===== config.mk =====
export PLATFORM = ihp-sg13g2
export DESIGN_NAME = uart_rx_ctrl
export DESIGN_NICKNAME = d
export VERILOG_FILES = /design/src/rtl/uart_rx_pkg.sv /design/src/rtl/uart_rx_edge_bit_cnt.sv /design/src/rtl/uart_rx_ctrl.sv
export SDC_FILE = /design/constraint.sdc
export NUM_CORES = 1
export LEC_CHECK = 0
export ABC_CLOCK_PERIOD_IN_PS = 930
export BUFFER_PORTS_ARGS = -buffer_cell sg13g2_buf_2
export CAP_MARGIN = 20
export CELL_PAD_IN_SITES_DETAIL_PLACEMENT = 0
export CELL_PAD_IN_SITES_GLOBAL_PLACEMENT = 1
export CORE_MARGIN = 30
export CORE_UTILIZATION = 39
export DETAILED_ROUTE_END_ITERATION = 10
export HOLD_SLACK_MARGIN = 0.03
export PLACE_DENSITY = 0.77
export SYNTH_ARGS = -nofsm -noshare
export SYNTH_HDL_FRONTEND = slang
export SYNTH_SLANG_ARGS = --single-unit

===== constraint.sdc =====
create_clock -name Clk -period 0.93 [get_ports Clk]
set_clock_uncertainty 0.05 [all_clocks]
set_input_delay 0.2325 -clock Clk [delete_from_list [all_inputs] [get_ports Clk]]
set_output_delay 0.2325 -clock Clk [all_outputs]
set_load 0.05 [all_outputs]

===== src/rtl/uart_rx_pkg.sv =====
// -----------------------------------------------------------------------------
// uart_rx_pkg
// Shared definitions for the UART receive controller slice.
//   rx_state_t  : frame phase of the receive sequencer
//   samp_point  : edge index at which the sampler output is valid
//   eval_point  : edge index at which a registered checker result is read
// -----------------------------------------------------------------------------
package uart_rx_pkg;

  // Frame phases walked by the receive sequencer.
  typedef enum logic [2:0] {
    IDLE   = 3'd0,
    START  = 3'd1,
    DATA   = 3'd2,
    PARITY = 3'd3,
    STOP   = 3'd4
  } rx_state_t;

  // The sampler votes around mid-bit, so its output settles two edges
  // after the centre of the bit.
  function automatic int samp_point(input int prescale);
    return prescale / 2 + 2;
  endfunction

  // Checkers register their verdict one edge after they are enabled.
  function automatic int eval_point(input int prescale);
    return prescale / 2 + 3;
  endfunction

endpackage


===== src/rtl/uart_rx_edge_bit_cnt.sv =====
// -----------------------------------------------------------------------------
// uart_rx_edge_bit_cnt
// Edge/bit position counter for the UART receive controller.
// Ports:
//   Clk, Rst    : clock, asynchronous active-low reset
//   en          : advance the edge counter this cycle
//   clr         : return both counters to 0 (wins over en)
//   edge_cnt    : oversampling edge within the current bit, 0..PRESCALE-1
//   bit_cnt     : bit index within the frame
//   wrap        : edge_cnt is at its last value and advancing this cycle
// -----------------------------------------------------------------------------
module uart_rx_edge_bit_cnt #(
  parameter int PRESCALE = 8,
  parameter int EW       = $clog2(PRESCALE)
) (
  input  logic          Clk,
  input  logic          Rst,
  input  logic          en,
  input  logic          clr,
  output logic [EW-1:0] edge_cnt,
  output logic [3:0]    bit_cnt,
  output logic          wrap
);

  assign wrap = en && (edge_cnt == EW'(PRESCALE - 1));

  // A wrap closes one bit period and moves on to the next bit index.
  always_ff @(posedge Clk or negedge Rst) begin
    if (!Rst) begin
      edge_cnt <= '0;
      bit_cnt  <= '0;
    end else if (clr) begin
      edge_cnt <= '0;
      bit_cnt  <= '0;
    end else if (wrap) begin
      edge_cnt <= '0;
      bit_cnt  <= bit_cnt + 4'd1;
    end else if (en) begin
      edge_cnt <= edge_cnt + EW'(1);
    end
  end

endmodule


===== src/rtl/uart_rx_ctrl.sv =====
// -----------------------------------------------------------------------------
// uart_rx_ctrl
// Receive-side sequencer for the UART RX path. Detects the start edge, walks
// the frame through start/data/parity/stop and pulses the checker enables.
// Ports:
//   Clk, Rst      : clock, asynchronous active-low reset
//   rx_in         : synchronized serial line, idle high
//   par_en        : parity enable, captured when a start edge is detected
//   strt_glitch   : registered start-check verdict (1 = start bit was high)
//   par_err       : registered parity-check verdict
//   stp_err       : registered stop-check verdict
//   dat_samp_en   : sampler enable (same as busy)
//   edge_cnt      : edge index within the current bit
//   bit_cnt       : bit index within the frame (0 = start bit)
//   strt_chk_en, deser_en, par_chk_en, stp_chk_en : one-cycle phase enables
//   data_valid    : one-cycle pulse, frame accepted
//   framing_err   : one-cycle pulse, frame rejected on stop or parity
//   busy          : a frame is in progress
// -----------------------------------------------------------------------------
module uart_rx_ctrl
  import uart_rx_pkg::*;
#(
  parameter int PRESCALE   = 8,
  parameter int DATA_WIDTH = 8,
  parameter int EW         = $clog2(PRESCALE)
) (
  input  logic          Clk,
  input  logic          Rst,
  input  logic          rx_in,
  input  logic          par_en,
  input  logic          strt_glitch,
  input  logic          par_err,
  input  logic          stp_err,
  output logic          dat_samp_en,
  output logic [EW-1:0] edge_cnt,
  output logic [3:0]    bit_cnt,
  output logic          strt_chk_en,
  output logic          deser_en,
  output logic          par_chk_en,
  output logic          stp_chk_en,
  output logic          data_valid,
  output logic          framing_err,
  output logic          busy
);

  localparam int SAMP = samp_point(PRESCALE);
  localparam int EVAL = eval_point(PRESCALE);

  rx_state_t state_q, state_d;

  logic rx_q;
  logic par_en_q, par_en_d;
  logic par_flag_q, par_flag_d;
  logic detect, cnt_en, cnt_clr, wrap;
  logic pre_samp, at_eval;
  logic strt_chk_d, deser_d, par_chk_d, stp_chk_d;
  logic data_valid_d, framing_err_d, busy_d;

  uart_rx_edge_bit_cnt #(
    .PRESCALE (PRESCALE),
    .EW       (EW)
  ) u_cnt (
    .Clk      (Clk),
    .Rst      (Rst),
    .en       (cnt_en),
    .clr      (cnt_clr),
    .edge_cnt (edge_cnt),
    .bit_cnt  (bit_cnt),
    .wrap     (wrap)
  );

  // Only a genuine high-to-low transition starts a frame, so a line stuck
  // low after a bad frame cannot retrigger.
  assign detect   = (state_q == IDLE) && rx_q && !rx_in;
  assign cnt_en   = (state_q != IDLE) || detect;
  assign at_eval  = (edge_cnt == EW'(EVAL));
  // Enables are registered, so they are decided one edge ahead of SAMP.
  assign pre_samp = (edge_cnt == EW'(SAMP - 1));

  assign dat_samp_en = busy;

  // Next-state logic and registered-output inputs. At EVAL the start and
  // stop decisions take priority over the end-of-bit wrap, which lands on
  // the same edge when PRESCALE is 8.
  always_comb begin
    state_d       = state_q;
    par_en_d      = par_en_q;
    par_flag_d    = par_flag_q;
    cnt_clr       = 1'b0;
    data_valid_d  = 1'b0;
    framing_err_d = 1'b0;
    case (state_q)
      IDLE: begin
        if (detect) begin
          state_d    = START;
          par_en_d   = par_en;
          par_flag_d = 1'b0;
        end
      end
      START: begin
        if (at_eval && strt_glitch) begin
          state_d = IDLE;
          cnt_clr = 1'b1;
        end else if (wrap) begin
          state_d = DATA;
        end
      end
      DATA: begin
        if (wrap && (bit_cnt == 4'(DATA_WIDTH))) begin
          state_d = par_en_q ? PARITY : STOP;
        end
      end
      PARITY: begin
        if (at_eval) begin
          par_flag_d = par_err;
        end
        if (wrap) begin
          state_d = STOP;
        end
      end
      STOP: begin
        if (at_eval) begin
          state_d    = IDLE;
          cnt_clr    = 1'b1;
          par_flag_d = 1'b0;
          if (!stp_err && !par_flag_q) begin
            data_valid_d = 1'b1;
          end else begin
            framing_err_d = 1'b1;
          end
        end
      end
      default: begin
        state_d = IDLE;
        cnt_clr = 1'b1;
      end
    endcase
    strt_chk_d = (state_q == START)  && pre_samp;
    deser_d    = (state_q == DATA)   && pre_samp;
    par_chk_d  = (state_q == PARITY) && pre_samp;
    stp_chk_d  = (state_q == STOP)   && pre_samp;
    busy_d     = (state_d != IDLE);
  end

  // State, line history, frame-scoped flags and all registered outputs.
  always_ff @(posedge Clk or negedge Rst) begin
    if (!Rst) begin
      state_q     <= IDLE;
      rx_q        <= 1'b1;
      par_en_q    <= 1'b0;
      par_flag_q  <= 1'b0;
      strt_chk_en <= 1'b0;
      deser_en    <= 1'b0;
      par_chk_en  <= 1'b0;
      stp_chk_en  <= 1'b0;
      data_valid  <= 1'b0;
      framing_err <= 1'b0;
      busy        <= 1'b0;
    end else begin
      state_q     <= state_d;
      rx_q        <= rx_in;
      par_en_q    <= par_en_d;
      par_flag_q  <= par_flag_d;
      strt_chk_en <= strt_chk_d;
      deser_en    <= deser_d;
      par_chk_en  <= par_chk_d;
      stp_chk_en  <= stp_chk_d;
      data_valid  <= data_valid_d;
      framing_err <= framing_err_d;
      busy        <= busy_d;
    end
  end

endmodule


Word-level counts from Yosys, hierarchy flattened
Index checks and enable logic that the tools add are counted.

Register bits: 20. Bits of input ports: 7. Output and inout port bits: 15.

$add $sub $neg: 2. Equal/unequal tests: 10. Muxes and demuxes: 26. Reductions and logical operators: 23.

Operators with widths (count): 3-bit 2-to-1 mux (10); 3-bit one-hot mux with 5 select lines (1); 3-bit nonzero test (4); 1-bit 2-to-1 mux (11); 1-bit logical AND (10); 3-bit equality test (second input constant) (3); 4-bit 2-to-1 mux (2); 3-bit by 2-bit equality test with 1-bit output (second input constant) (2); 2-bit inequality test (second input constant) (3); 1-bit one-hot mux with 3 select lines (2); 4-bit by 1-bit adder with 4-bit output (second input constant) (1); 4-bit equality test (second input constant) (1); 4-bit AND reduction (1); 3-bit by 1-bit adder with 3-bit output (second input constant) (1); 3-bit by 1-bit equality test with 1-bit output (second input constant) (1); 1-bit logical NOT (3); 3-bit logical NOT (1); 3-bit OR reduction (1); 2-bit AND reduction (1); 2-bit nonzero test (1); 1-bit logical OR (1).

Longest topological paths before layout
Gate-level depths: netlist of run 1.

Depth in word-level cells: 9. Depth in mapped cells: 6. Depth with buffers taken out: 4.

Cells and area by module
A second synthesis of run 1 with hierarchy kept.

Cells, all modules: 102. Area total of the unflattened synthesis: 1828.9 um2.

By module, submodules not included: uart_rx_ctrl (times used 1, cells an instance 70, area an instance 1215.6 um2, sequential area each 636.9 um2); uart_rx_edge_bit_cnt (times used 1, cells an instance 32, area an instance 613.3 um2, sequential area each 342.9 um2).

Least setup slack after synthesis of run 1
OpenSTA, ideal clock, no wires.

Path kind: reg-to-reg. Start: register u_cnt.edge_cnt[0]. End: register u_cnt.edge_cnt[0]. Setup time: 125 ps. Data arrival time: 941 ps. Data required time: 755 ps. Slack: -186 ps. Stages on the path, launching flop included: 7. Buffers on the path: 2. Cell sequence: dfrbpq_1 buf_8 and3_1 buf_8 a21oi_1 nor2_2 o21ai_1.

Cells in the longest elaborated chain, start to end: 5.

RTL lines: from (decl) (RTL line uart_rx_edge_bit_cnt.sv:20) `output logic [EW-1:0] edge_cnt,`; from (signal assigned) (RTL line uart_rx_edge_bit_cnt.sv:39) `edge_cnt <= edge_cnt + EW'(1);`; 3-bit equality test (RTL line uart_rx_edge_bit_cnt.sv:25, uart_rx_ctrl.sv:76); 1-bit logical AND (RTL line uart_rx_ctrl.sv:101) `if (at_eval && strt_glitch) begin`; 1-bit 2-to-1 mux (RTL line uart_rx_ctrl.sv:101); 1-bit one-hot mux with 3 select lines (RTL line uart_rx_ctrl.sv:92) `case (state_q)`; 3-bit nonzero test (no source line) or 3-bit 2-to-1 mux (tied branches).

Several ways; a longest one is shown, not always the timed one. The select of a mux whose other input is x is not followed. A chain may end at the register's enable or synchronous reset.

Worst setup path after layout of run 1
Start: register u_cnt.edge_cnt[1]. End: register state_q[0].

Cells in the longest elaborated chain, start to end: 5.

RTL lines: 3-bit equality test (*) (RTL line uart_rx_edge_bit_cnt.sv:25, uart_rx_ctrl.sv:76); 1-bit logical AND (RTL line uart_rx_edge_bit_cnt.sv:25) `assign wrap = en && (edge_cnt == EW'(PRESCALE - 1));`; 3-bit 2-to-1 mux or 1-bit logical AND (tied branches) (RTL line uart_rx_ctrl.sv:104, uart_rx_ctrl.sv:109); 3-bit 2-to-1 mux (on tied branches) (RTL line uart_rx_ctrl.sv:101, uart_rx_ctrl.sv:109); 3-bit one-hot mux with 5 select lines (*) (RTL line uart_rx_ctrl.sv:92); net state_d[0] (RTL line uart_rx_ctrl.sv:49) `rx_state_t state_q, state_d;`; to (signal assigned) (RTL line uart_rx_ctrl.sv:160) `state_q <= state_d;`; to (decl) (RTL line uart_rx_ctrl.sv:49).

Mark *: on every way through the listed nets, which the timed path passes. The rest lies on a longest branch.

==> qor.csv, run 1 <==
stage,metric,value,unit
sta,worst_pin_slew,162,ps
floorplanning,start_util,0.394,
drt,num_vias,880,
synthesis,synth_nets,114,
drt,dr.pass1.iters,4,
pwr,switching_power,0.00118,W
cts,cts_tree,done,
global_routing,grt_antenna_before_repair,0,
finish,drive_gt1_frac,0.381,
finish,fin_cells,155,
pwr,power_per_cell_area,1480,nW/µm²
cts,path_clk_slew,70,ps
finish,layout_common_cells,"25 x buf_2, 17 x buf_1, 12 x dfrbpq_1, 11 x o21ai_1",
critical_path,reg2regPathDepth,4,
critical_path,crit_path_end,state_q[0]$_DFF_PN0_,
critical_path,timing.rr.start,u_cnt.edge_cnt[1]$_DFFE_PN0P_,
finish,final_area,2390,µm²
drt,ant_nets,0,
sta,period_share,1.01,
synthesis,netlist.area_leader.share,0.536,
synthesis,yosysWarnings,1,
critical_path,start_kind,flip-flop,
critical_path,reg2reg_to,state_q[0]$_DFF_PN0_,
sta,drv_fanout,0,
global_routing,grt_max_degree,9,
pwr,p_seq_frac,0.472,
drt,routed_wl,3.67,mm
finish,nFillCells,284,
synthesis,yosysSeqAreaShare,0.536,
drt,routedWlPerCell,23.7,µm
cts,clock_latency,200,ps
critical_path,r2r_slack,-9,ps
run_status,violations,negative setup slack,
cts,cts_hold_buf,0,
critical_path,path_max_fanout,6,
min_path,hp-class,in2reg,
sta,fmax,1070,MHz
floorplanning,fp.dieW,128,µm
critical_path,critPathMaxStageDelay,220,ps
sta,finalHoldViolations,0,
synthesis,ys_seq_elements,20,
place,placed_area,2090,µm²
global_routing,grt_pass1_vias,889,
sta,fin_ws,-8.65,ps
cts,cts-root-buf,buf_2,
sta,whs,97.2,ps
drt,drc,0,
synthesis,syn_area_per_cell,17.1,µm²
critical_path,critical_path_class,reg2reg,
place,place_congestion,0.473,
critical_path,crit_slowest_cell,dfrbpq_2,
pwr,p_clk_frac,0.094,
drt,vias_per_cell,5.68,
cts,clkSinkCount,20,
sta,slew_headroom,0.935,
global_routing,track_usage,0.0320,
synthesis,mappedNetlistArea,1830,µm²
pwr,swShare,0.332,
min_path,hold_path_depth,2,
critical_path,cp_cell_sequence,and3_2 > buf_2 > nand4_1 > a221oi_1,
sta,drv_slew,0,
floorplanning,std_cell_rows,18,
finish,nets,161,
global_routing,grt-ovfl-total,0,
pwr,combPwrFrac,0.434,
sta,setup_violations,1,
cts,numCtsBuffers,5,
sta,fin_crit,939,ps
synthesis,synth_area_leader_cell,dfrbpq_1,
place,dpl.hpwl,2.92,mm
pwr,p_leak,151,nW
pwr,internal-power,0.00236,W
floorplanning,die_area,16500,µm²
synthesis,syn_inst,107,
synthesis,synth_cell_types,28,
cts,cts_buffer_depth,2,
finish,layout_commonest_cell,buf_2,
sta,setup-tns-final,-8.65,ps
global_routing,grt_pass1_wl,5.62,mm
place,dp.cells,143,
synthesis,synth_area_leaders,"dfrbpq_1 54%, o21ai_1 5.5%, a21oi_1 4.0%",
finish,areaGrowthSynthToFinish,30.8,%
finish,postLayoutCoreUtil,0.516,
floorplanning,nWellTaps,0,
critical_path,cp-startpoint,u_cnt.edge_cnt[1]$_DFFE_PN0P_,
pwr,ir_drop,6.10,mV
floorplanning,ios,22,
drt,drtIter0Drc,39,
finish,num_antenna_cells,0,
critical_path,endpoint_kind,flip-flop,
floorplanning,die_h,128,µm
place,io_buffers,21,
critical_path,cp.required,940,ps
critical_path,critical_path_arrival,950,ps
flow_run,maxCapViolCount,0,
cts,cts_max_level,2,
sta,rsz0062_at_grt,true,
floorplanning,core,4640,µm²
run_status,outcome,"finished, violations left",
flip-flops by register name (all words and copies together), names as in the netlist:
register        cells
par_flag_q          1
state_q             3
strt_chk_en         1
data_valid          1
deser_en            1
stp_chk_en          1
u_cnt.bit_cnt       4
rx_q                1
par_chk_en          1
busy                1
u_cnt.edge_cnt      3
framing_err         1
par_en_q            1
power groups by stage:
stage               Clock (W)  Combinational (W)  Sequential [W]
finish               0.000331            0.00154         0.00167
global route         0.000373            0.00166         0.00169
CTS                  0.000345            0.00143         0.00164
detailed placement          0            0.00123         0.00167
global placement            0            0.00121         0.00166
floorplan                   0           0.000623         0.00195
metal layers:
metal   track usage  wire length (µm)
Metal2       0.0806              2020
Metal3       0.0509              1590
Metal4            0                51
Metal5            0                 0
Yosys cell counts:
master	count
nand3_1	5
xnor2_1	1
a22oi_1	1
a21oi_1	8
nand2_1	6
inv_1	8
and3_1	1
nor2b_1	1
nor4_1	3
or2_1	4
a221oi_1	2
or2_2	1
dfrbpq_1	20
buf_2	1
buf_8	3
nor3_2	1
buf_1	2
buf_4	1
or3_1	2
nand4_1	4
nor2_1	8
and2_1	2
nand2b_1	2
a21o_1	2
nor2_2	1
mux2_1	1
o21ai_1	11
nor3_1	5
how the worst min path moves through the flow:
| stage | slack (ps) | startpoint | to |
|---|---|---|---|
| global route | 80 | rx_in | rx_q$_DFF_PN1_ |
| CTS | 90 | rx_in | rx_q$_DFF_PN1_ |
| global placement | 250 | par_flag_q$_DFFE_PN0P_ | data_valid$_DFF_PN0_ |
| finish | 100 | rx_in | rx_q$_DFF_PN1_ |
| floorplan | 220 | par_flag_q$_DFFE_PN0P_ | data_valid$_DFF_PN0_ |
| detailed placement | 260 | par_flag_q$_DFFE_PN0P_ | data_valid$_DFF_PN0_ |
final cells by class:
class	count	area, µm²	area share
Clock buffer	8	67.1	0.0281
Multi-Input combinational cell	72	751	0.314
Sequential cell	20	994	0.416
Inverter	8	43.5	0.0182
Timing Repair Buffer	47	535	0.224
cells by family (layout without fill, tap and decap cells):
| kind of cell | after synthesis | in the layout | share of synthesized area |
|---|---|---|---|
| buffers and inverters | 15 | 63 | 0.0833 |
| AND/OR/NAND/NOR | 46 | 46 | 0.233 |
| multiplexers | 1 | 1 | 0.00992 |
| AO/OA/AOI/OAI | 24 | 24 | 0.130 |
| XOR/XNOR | 1 | 1 | 0.00794 |
| flip-flops | 20 | 20 | 0.536 |
metrics by stage:
step                total power [W]  setup slack (ps)
floorplan                   0.00257             -79.1
global placement            0.00287             -36.7
detailed placement          0.00290             -93.9
CTS                         0.00342              3.41
global route                0.00372             -47.5
finish                      0.00353             -8.65
worst max-delay path, delay by kind of cell (launching register included):
family / cells / cell delay [ps]
AND/OR/NAND/NOR: 2 / 270
flip-flops: 1 / 220
buffers and inverters: 1 / 100
AO/OA/AOI/OAI: 1 / 150
repair_timing:
action / 4_1_cts / 5_1_grt
setup buffers: 1 / 3
cloned: 0 / 0
setup endpoints to repair: 15 / 19
pin swaps: 3 / 12
resized for setup: 18 / 15
No activity file was read; power rests on OpenSTA's default activity.
==> inputs of run 2 (changes only) <==
RECOVER_POWER = 25   (was unset)
REMOVE_ABC_BUFFERS = 1   (was unset)
==> run 2 against run 1 <==
- the flow still finishes with violations (negative setup slack)
- critical path depth did not move
- flip-flop and latch count did not move
- die area did not move
- utilization rose by 2.0 points
- design area rose by 3.9%
- sequential share of layout area fell by 1.8 points
- worst hold slack improved by 22 ps
- worst setup slack got worse by 58 ps
- sequential power barely moved
- clock power fell by 17%
- global-route usage barely moved
- critical path type unchanged
- largest cell class unchanged
==> qor.csv, run 2 (synthesized netlist as in run 1, its figures left out) <==
stage,metric,value,unit
run_status,outcome,"finished, violations left",
run_status,violations,negative setup slack,
global_routing,grt-ovfl-total,0,
drt,drtIter0Drc,94,
drt,dr_wl_metal4,139,µm
global_routing,track_usage,0.0325,
drt,wl_metal2,2.29,mm
cts,numCtsBuffers,5,
finish,largestRegisters,"u_cnt.bit_cnt (4), state_q (3), u_cnt.edge_cnt (3)",
drt,num_vias,927,
critical_path,path_max_fanout,5,
global_routing,grt_pass1_vias,929,
sta,worst_pin_slew,243,ps
min_path,hp-class,in2reg,
global_routing,grt_pass1_wl,5.77,mm
critical_path,endpoint_kind,flip-flop,
floorplanning,die_h,128,µm
sta,drv_fanout,0,
drt,ant_nets,0,
min_path,hold_path_depth,2,
pwr,ir_drop,10.9,mV
floorplanning,std_cell_rows,18,
critical_path,cp.required,920,ps
critical_path,start_kind,flip-flop,
cts,path_clk_slew,60,ps
cts,cts_buffer_depth,2,
cts,cts_hold_buf,0,
sta,period_share,1.07,
finish,layout_common_cells,"25 x buf_1, 23 x buf_2, 15 x dfrbpq_1, 11 x o21ai_1, 8 x inv_1",
critical_path,reg2regPathDepth,4,
pwr,power_per_cell_area,1510,nW/µm²
sta,whs,119,ps
floorplanning,nWellTaps,0,
drt,dr.pass1.iters,4,
sta,fmax,1000,MHz
place,placed_area,2120,µm²
sta,slew_headroom,0.903,
sta,setup-tns-final,-167,ps
critical_path,critical_path_arrival,990,ps
floorplanning,start_util,0.394,
finish,areaGrowthSynthToFinish,35.8,%
place,dpl.hpwl,2.97,mm
drt,routedWlPerCell,25.3,µm
sta,finalHoldViolations,0,
finish,num_antenna_cells,0,
cts,cts_tree,done,
flow_run,maxCapViolCount,0,
drt,routed_wl,4.05,mm
sta,fin_ws,-67.0,ps
place,place_congestion,0.504,
drt,drc,0,
finish,max_flop_register,u_cnt.bit_cnt,
sta,rsz0062_at_grt,true,
drt,wl_metal3,1.63,mm
cts,cts-root-buf,buf_2,
pwr,p_leak,151,nW
place,io_buffers,21,
global_routing,grt_antenna_before_repair,0,
cts,clkSinkCount,20,
cts,clock_latency,190,ps
sta,drv_slew,0,
floorplanning,core,4640,µm²
global_routing,grt_max_degree,9,
cts,cts_max_level,2,
finish,layout_commonest_cell,buf_1,
floorplanning,ios,22,
floorplanning,die_area,16500,µm²
drt,vias_per_cell,5.79,
sta,setup_violations,5,
sta,fin_crit,997,ps
finish,largest_reg_flops,4,
finish,postLayoutCoreUtil,0.536,
finish,drive_gt1_frac,0.319,
pwr,power,0.00374,W
finish,final_area,2480,µm²
finish,nFillCells,270,
floorplanning,fp.dieW,128,µm
finish,nets,169,
critical_path,critical_path_class,reg2reg,
-- run 2: worst paths after layout --
kind | from | endpoint | slack, ps
worst max-delay path | u_cnt.edge_cnt[2]$_DFFE_PN0P_ | state_q[0]$_DFF_PN0_ | -70
worst min-delay path | stp_err | data_valid$_DFF_PN0_ | 120
min in group asynchronous | Rst | data_valid$_DFF_PN0_ | 270
worst min register to register | par_flag_q$_DFFE_PN0P_ | data_valid$_DFF_PN0_ | 260
worst max register to register | u_cnt.edge_cnt[2]$_DFFE_PN0P_ | state_q[0]$_DFF_PN0_ | -70
max in group asynchronous | Rst | busy$_DFF_PN0_ | 250
-- run 2: where the power goes --
group	internal [W]	switching, W
clock	0.000107	0.000169
sequential	0.00152	0.000135
combinational	0.000881	0.000931
total	0.00251	0.00124
-- run 2: worst max-delay path: stages, from the launching register on --
cell and delay (ps):
dfrbpq_1 200, and3_2 200, buf_8 100, nand4_1 130, a221oi_1 170
-- run 2: what timing repair did --
item	4_1_cts	5_1_grt
setup buffers	4	3
endpoints found under the setup margin	15	23
pin swaps	8	10
gates resized for setup	20	18
gates cloned	0	0
-- run 2: per-layer routing --
layer | up-vias | GRT usage | share of wire
Metal3 | 31 | 0.0498 | 0.40
Metal5 | - | 0 | 0
Metal4 | 0 | 0 | 0.034
Metal2 | 402 | 0.0843 | 0.56
Metal1 | 494 | - | -
-- run 2: final cells by class --
cell class | instances | area (µm²) | area share
Inverter | 8 | 43.5 | 0.0175
Sequential cell | 20 | 989 | 0.398
Clock buffer | 5 | 45.4 | 0.0183
Timing Repair Buffer | 55 | 675 | 0.272
Multi-Input combinational cell | 72 | 731 | 0.294
-- run 2: stage by stage --
step,worst slack [ps],instances
2_1_floorplan,-184,100
3_3_place_gp,-46.9,149
3_5_place_dp,-87.9,149
4_1_cts,-17.8,157
5_1_grt,-139,160
6_report,-67.0,160
==> inputs of run 3 (changes only) <==
--- a/config.mk
+++ b/config.mk
@@ -12,2 +12,3 @@
 export CELL_PAD_IN_SITES_GLOBAL_PLACEMENT = 1
+export CORE_ASPECT_RATIO = 1.2
 export CORE_MARGIN = 30
==> constraint.sdc (replaced) <==
create_clock -name Clk -period 0.93 [get_ports Clk]
set_clock_uncertainty 0.05 [all_clocks]
set_input_delay 0.1395 -clock Clk [delete_from_list [all_inputs] [get_ports Clk]]
set_output_delay 0.1395 -clock Clk [all_outputs]
set_load 0.05 [all_outputs]
==> run 3 against run 2 <==
- the run still ends with negative setup slack unresolved
- final cell count decreased by 2.5%
- utilization decreased by 2.2 points
- critical path depth increased by 2
- worst setup slack improved by 22 ps
- non-clock buffer count decreased by 4
- maximum frequency increased by 2.2%
- flip-flop and latch count unchanged
- combinational power decreased by 29%
- global-route usage decreased by 0.27 points
- largest power group is now sequential cells
- highest routed layer unchanged
==> qor.csv, run 3 (synthesized netlist as in run 1, its figures left out) <==
stage,metric,value,unit
cts,cts_max_level,2,
critical_path,endpoint_kind,flip-flop,
sta,setup_violations,9,
floorplanning,start_util,0.411,
pwr,power_per_cell_area,1450,nW/µm²
cts,clkSinkCount,20,
critical_path,cp.required,950,ps
finish,final_area,2290,µm²
min_path,holdPathEnd,rx_q$_DFF_PN1_,
sta,fmax,1030,MHz
drt,ant_nets,0,
critical_path,path_max_fanout,4,
min_path,hold_path_depth,3,
finish,fin_cells,156,
floorplanning,fp.dieW,123,µm
cts,cts_tree,done,
min_path,hp-class,in2reg,
sta,setup-tns-final,-305,ps
flow_run,maxCapViolCount,0,
global_routing,grt_pass1_wl,5.31,mm
place,pre_cts_slack,-27.9,ps
critical_path,reg2reg_to,state_q[1]$_DFF_PN0_,
global_routing,grt_max_degree,9,
sta,drv_fanout,0,
floorplanning,die_area,16500,µm²
place,placed_area,2100,µm²
sta,drv_slew,0,
sta,fin_ws,-45.4,ps
critical_path,crit_slowest_cell,dfrbpq_2,
finish,num_antenna_cells,0,
floorplanning,ios,22,
drt,vias_per_cell,5.63,
min_path,hold_start,rx_in,
global_routing,grt_antenna_before_repair,0,
finish,largest_reg_flops,4,
drt,num_vias,878,
critical_path,critPathMaxStageDelay,200,ps
finish,layout_common_cells,"26 x buf_1, 22 x buf_2, 15 x dfrbpq_1, 11 x o21ai_1, 8 x inv_1",
critical_path,cp_common_cell,buf_1,
global_routing,grt-ovfl-total,0,
critical_path,path_buf_inv,2,
pwr,ir_drop,27.1,mV
floorplanning,nWellTaps,0,
cts,cts_buffer_depth,2,
global_routing,track_usage,0.0299,
drt,drtIter0Drc,35,
run_status,violations,negative setup slack,
sta,finalHoldViolations,0,
sta,rsz0062_at_grt,true,
critical_path,cp_cell_sequence,and3_2 > buf_1 > buf_1 > nand2_1 > nor4_2 > a21o_1,
place,io_buffers,21,
pwr,p_leak,146,nW
drt,routedWlPerCell,22.4,µm
floorplanning,std_cell_rows,19,
cts,path_clk_slew,40,ps
critical_path,timing.rr.start,u_cnt.edge_cnt[2]$_DFFE_PN0P_,
sta,worst_pin_slew,207,ps
cts,numCtsBuffers,5,
sta,slew_headroom,0.917,
sta,period_share,1.05,
critical_path,critical_path_class,reg2reg,
critical_path,reg2regPathDepth,6,
finish,areaGrowthSynthToFinish,25.0,%
floorplanning,die_h,135,µm
place,dp.cells,146,
drt,dr.pass1.iters,4,
place,dpl.hpwl,2.85,mm
critical_path,start_kind,flip-flop,
critical_path,crit_family,simple AND/OR/NAND/NOR gates,
finish,nets,165,
drt,routed_wl,3.49,mm
finish,largestRegisters,"u_cnt.bit_cnt (4), state_q (3), u_cnt.edge_cnt (3)",
run_status,outcome,"finished, violations left",
finish,drive_gt1_frac,0.295,
drt,drc,0,
pwr,power,0.00332,W
critical_path,critical_path_arrival,1000,ps
sta,fin_crit,975,ps
critical_path,r2r_slack,-50,ps
place,place_congestion,0.493,
floorplanning,core,4450,µm²
finish,max_flop_register,u_cnt.bit_cnt,
cts,clock_latency,190,ps
global_routing,grt_pass1_vias,866,
cts,cts-root-buf,buf_4,
finish,layout_commonest_cell,buf_1,
## run 3: worst max-delay path by stage
stage | from | endpoint | slack, ps | cells past startpoint
6_report | u_cnt.edge_cnt[2]$_DFFE_PN0P_ | state_q[1]$_DFF_PN0_ | -50 | 6
5_1_grt | u_cnt.edge_cnt[2]$_DFFE_PN0P_ | u_cnt.edge_cnt[0]$_DFFE_PN0P_ | -100 | 5
4_1_cts | state_q[1]$_DFF_PN0_ | u_cnt.edge_cnt[0]$_DFFE_PN0P_ | -4 | 5
3_5_place_dp | u_cnt.edge_cnt[0]$_DFFE_PN0P_ | par_flag_q$_DFFE_PN0P_ | -30 | 5
3_3_place_gp | state_q[1]$_DFF_PN0_ | u_cnt.edge_cnt[0]$_DFFE_PN0P_ | -20 | 5
2_1_floorplan | u_cnt.edge_cnt[0]$_DFFE_PN0P_ | u_cnt.edge_cnt[0]$_DFFE_PN0P_ | -180 | 4
## run 3: final cells by class
class,instances,area (µm²)
flip-flops and latches,20,989
repair buffers,51,443
clock buffers,5,72.6
fillers,268,2160
multi-input cells,72,738
inverters,8,43.5
## run 3: worst register-to-register path, stage by stage, from the launching register on
cell,delay (ps)
dfrbpq_2,200
and3_2,180
buf_1,100
buf_1,70
nand2_1,70
nor4_2,90
a21o_1,90
## run 3: timing repair
item	in CTS	in global routing
pin swaps	5	8
setup endpoints to repair	9	13
gates resized for setup	8	9
endpoints found under the hold margin	1	0
setup buffers	1	3
hold buffers	1	0
## run 3: power by group
part           total (W)  internal [W]  switching, W
clock network   0.000370      0.000197      0.000173
logic            0.00129      0.000482      0.000810
registers        0.00166       0.00153      0.000132
## run 3: stage by stage
step | hold WS (ps) | util
after floorplan | 140 | -
after global placement | 223 | 0.473
after detailed placement | 224 | 0.473
after CTS | 85.5 | 0.498
after global routing | 80.7 | 0.514
final | 87.8 | 0.514
## run 3: per-layer routing
metal / global-route usage / routed length, µm / up-vias
Metal5: 0 / 0 / -
Metal4: 0 / 60 / 0
Metal3: 0.0457 / 1430 / 12
Metal2: 0.0782 / 2000 / 380
Metal1: - / - / 486
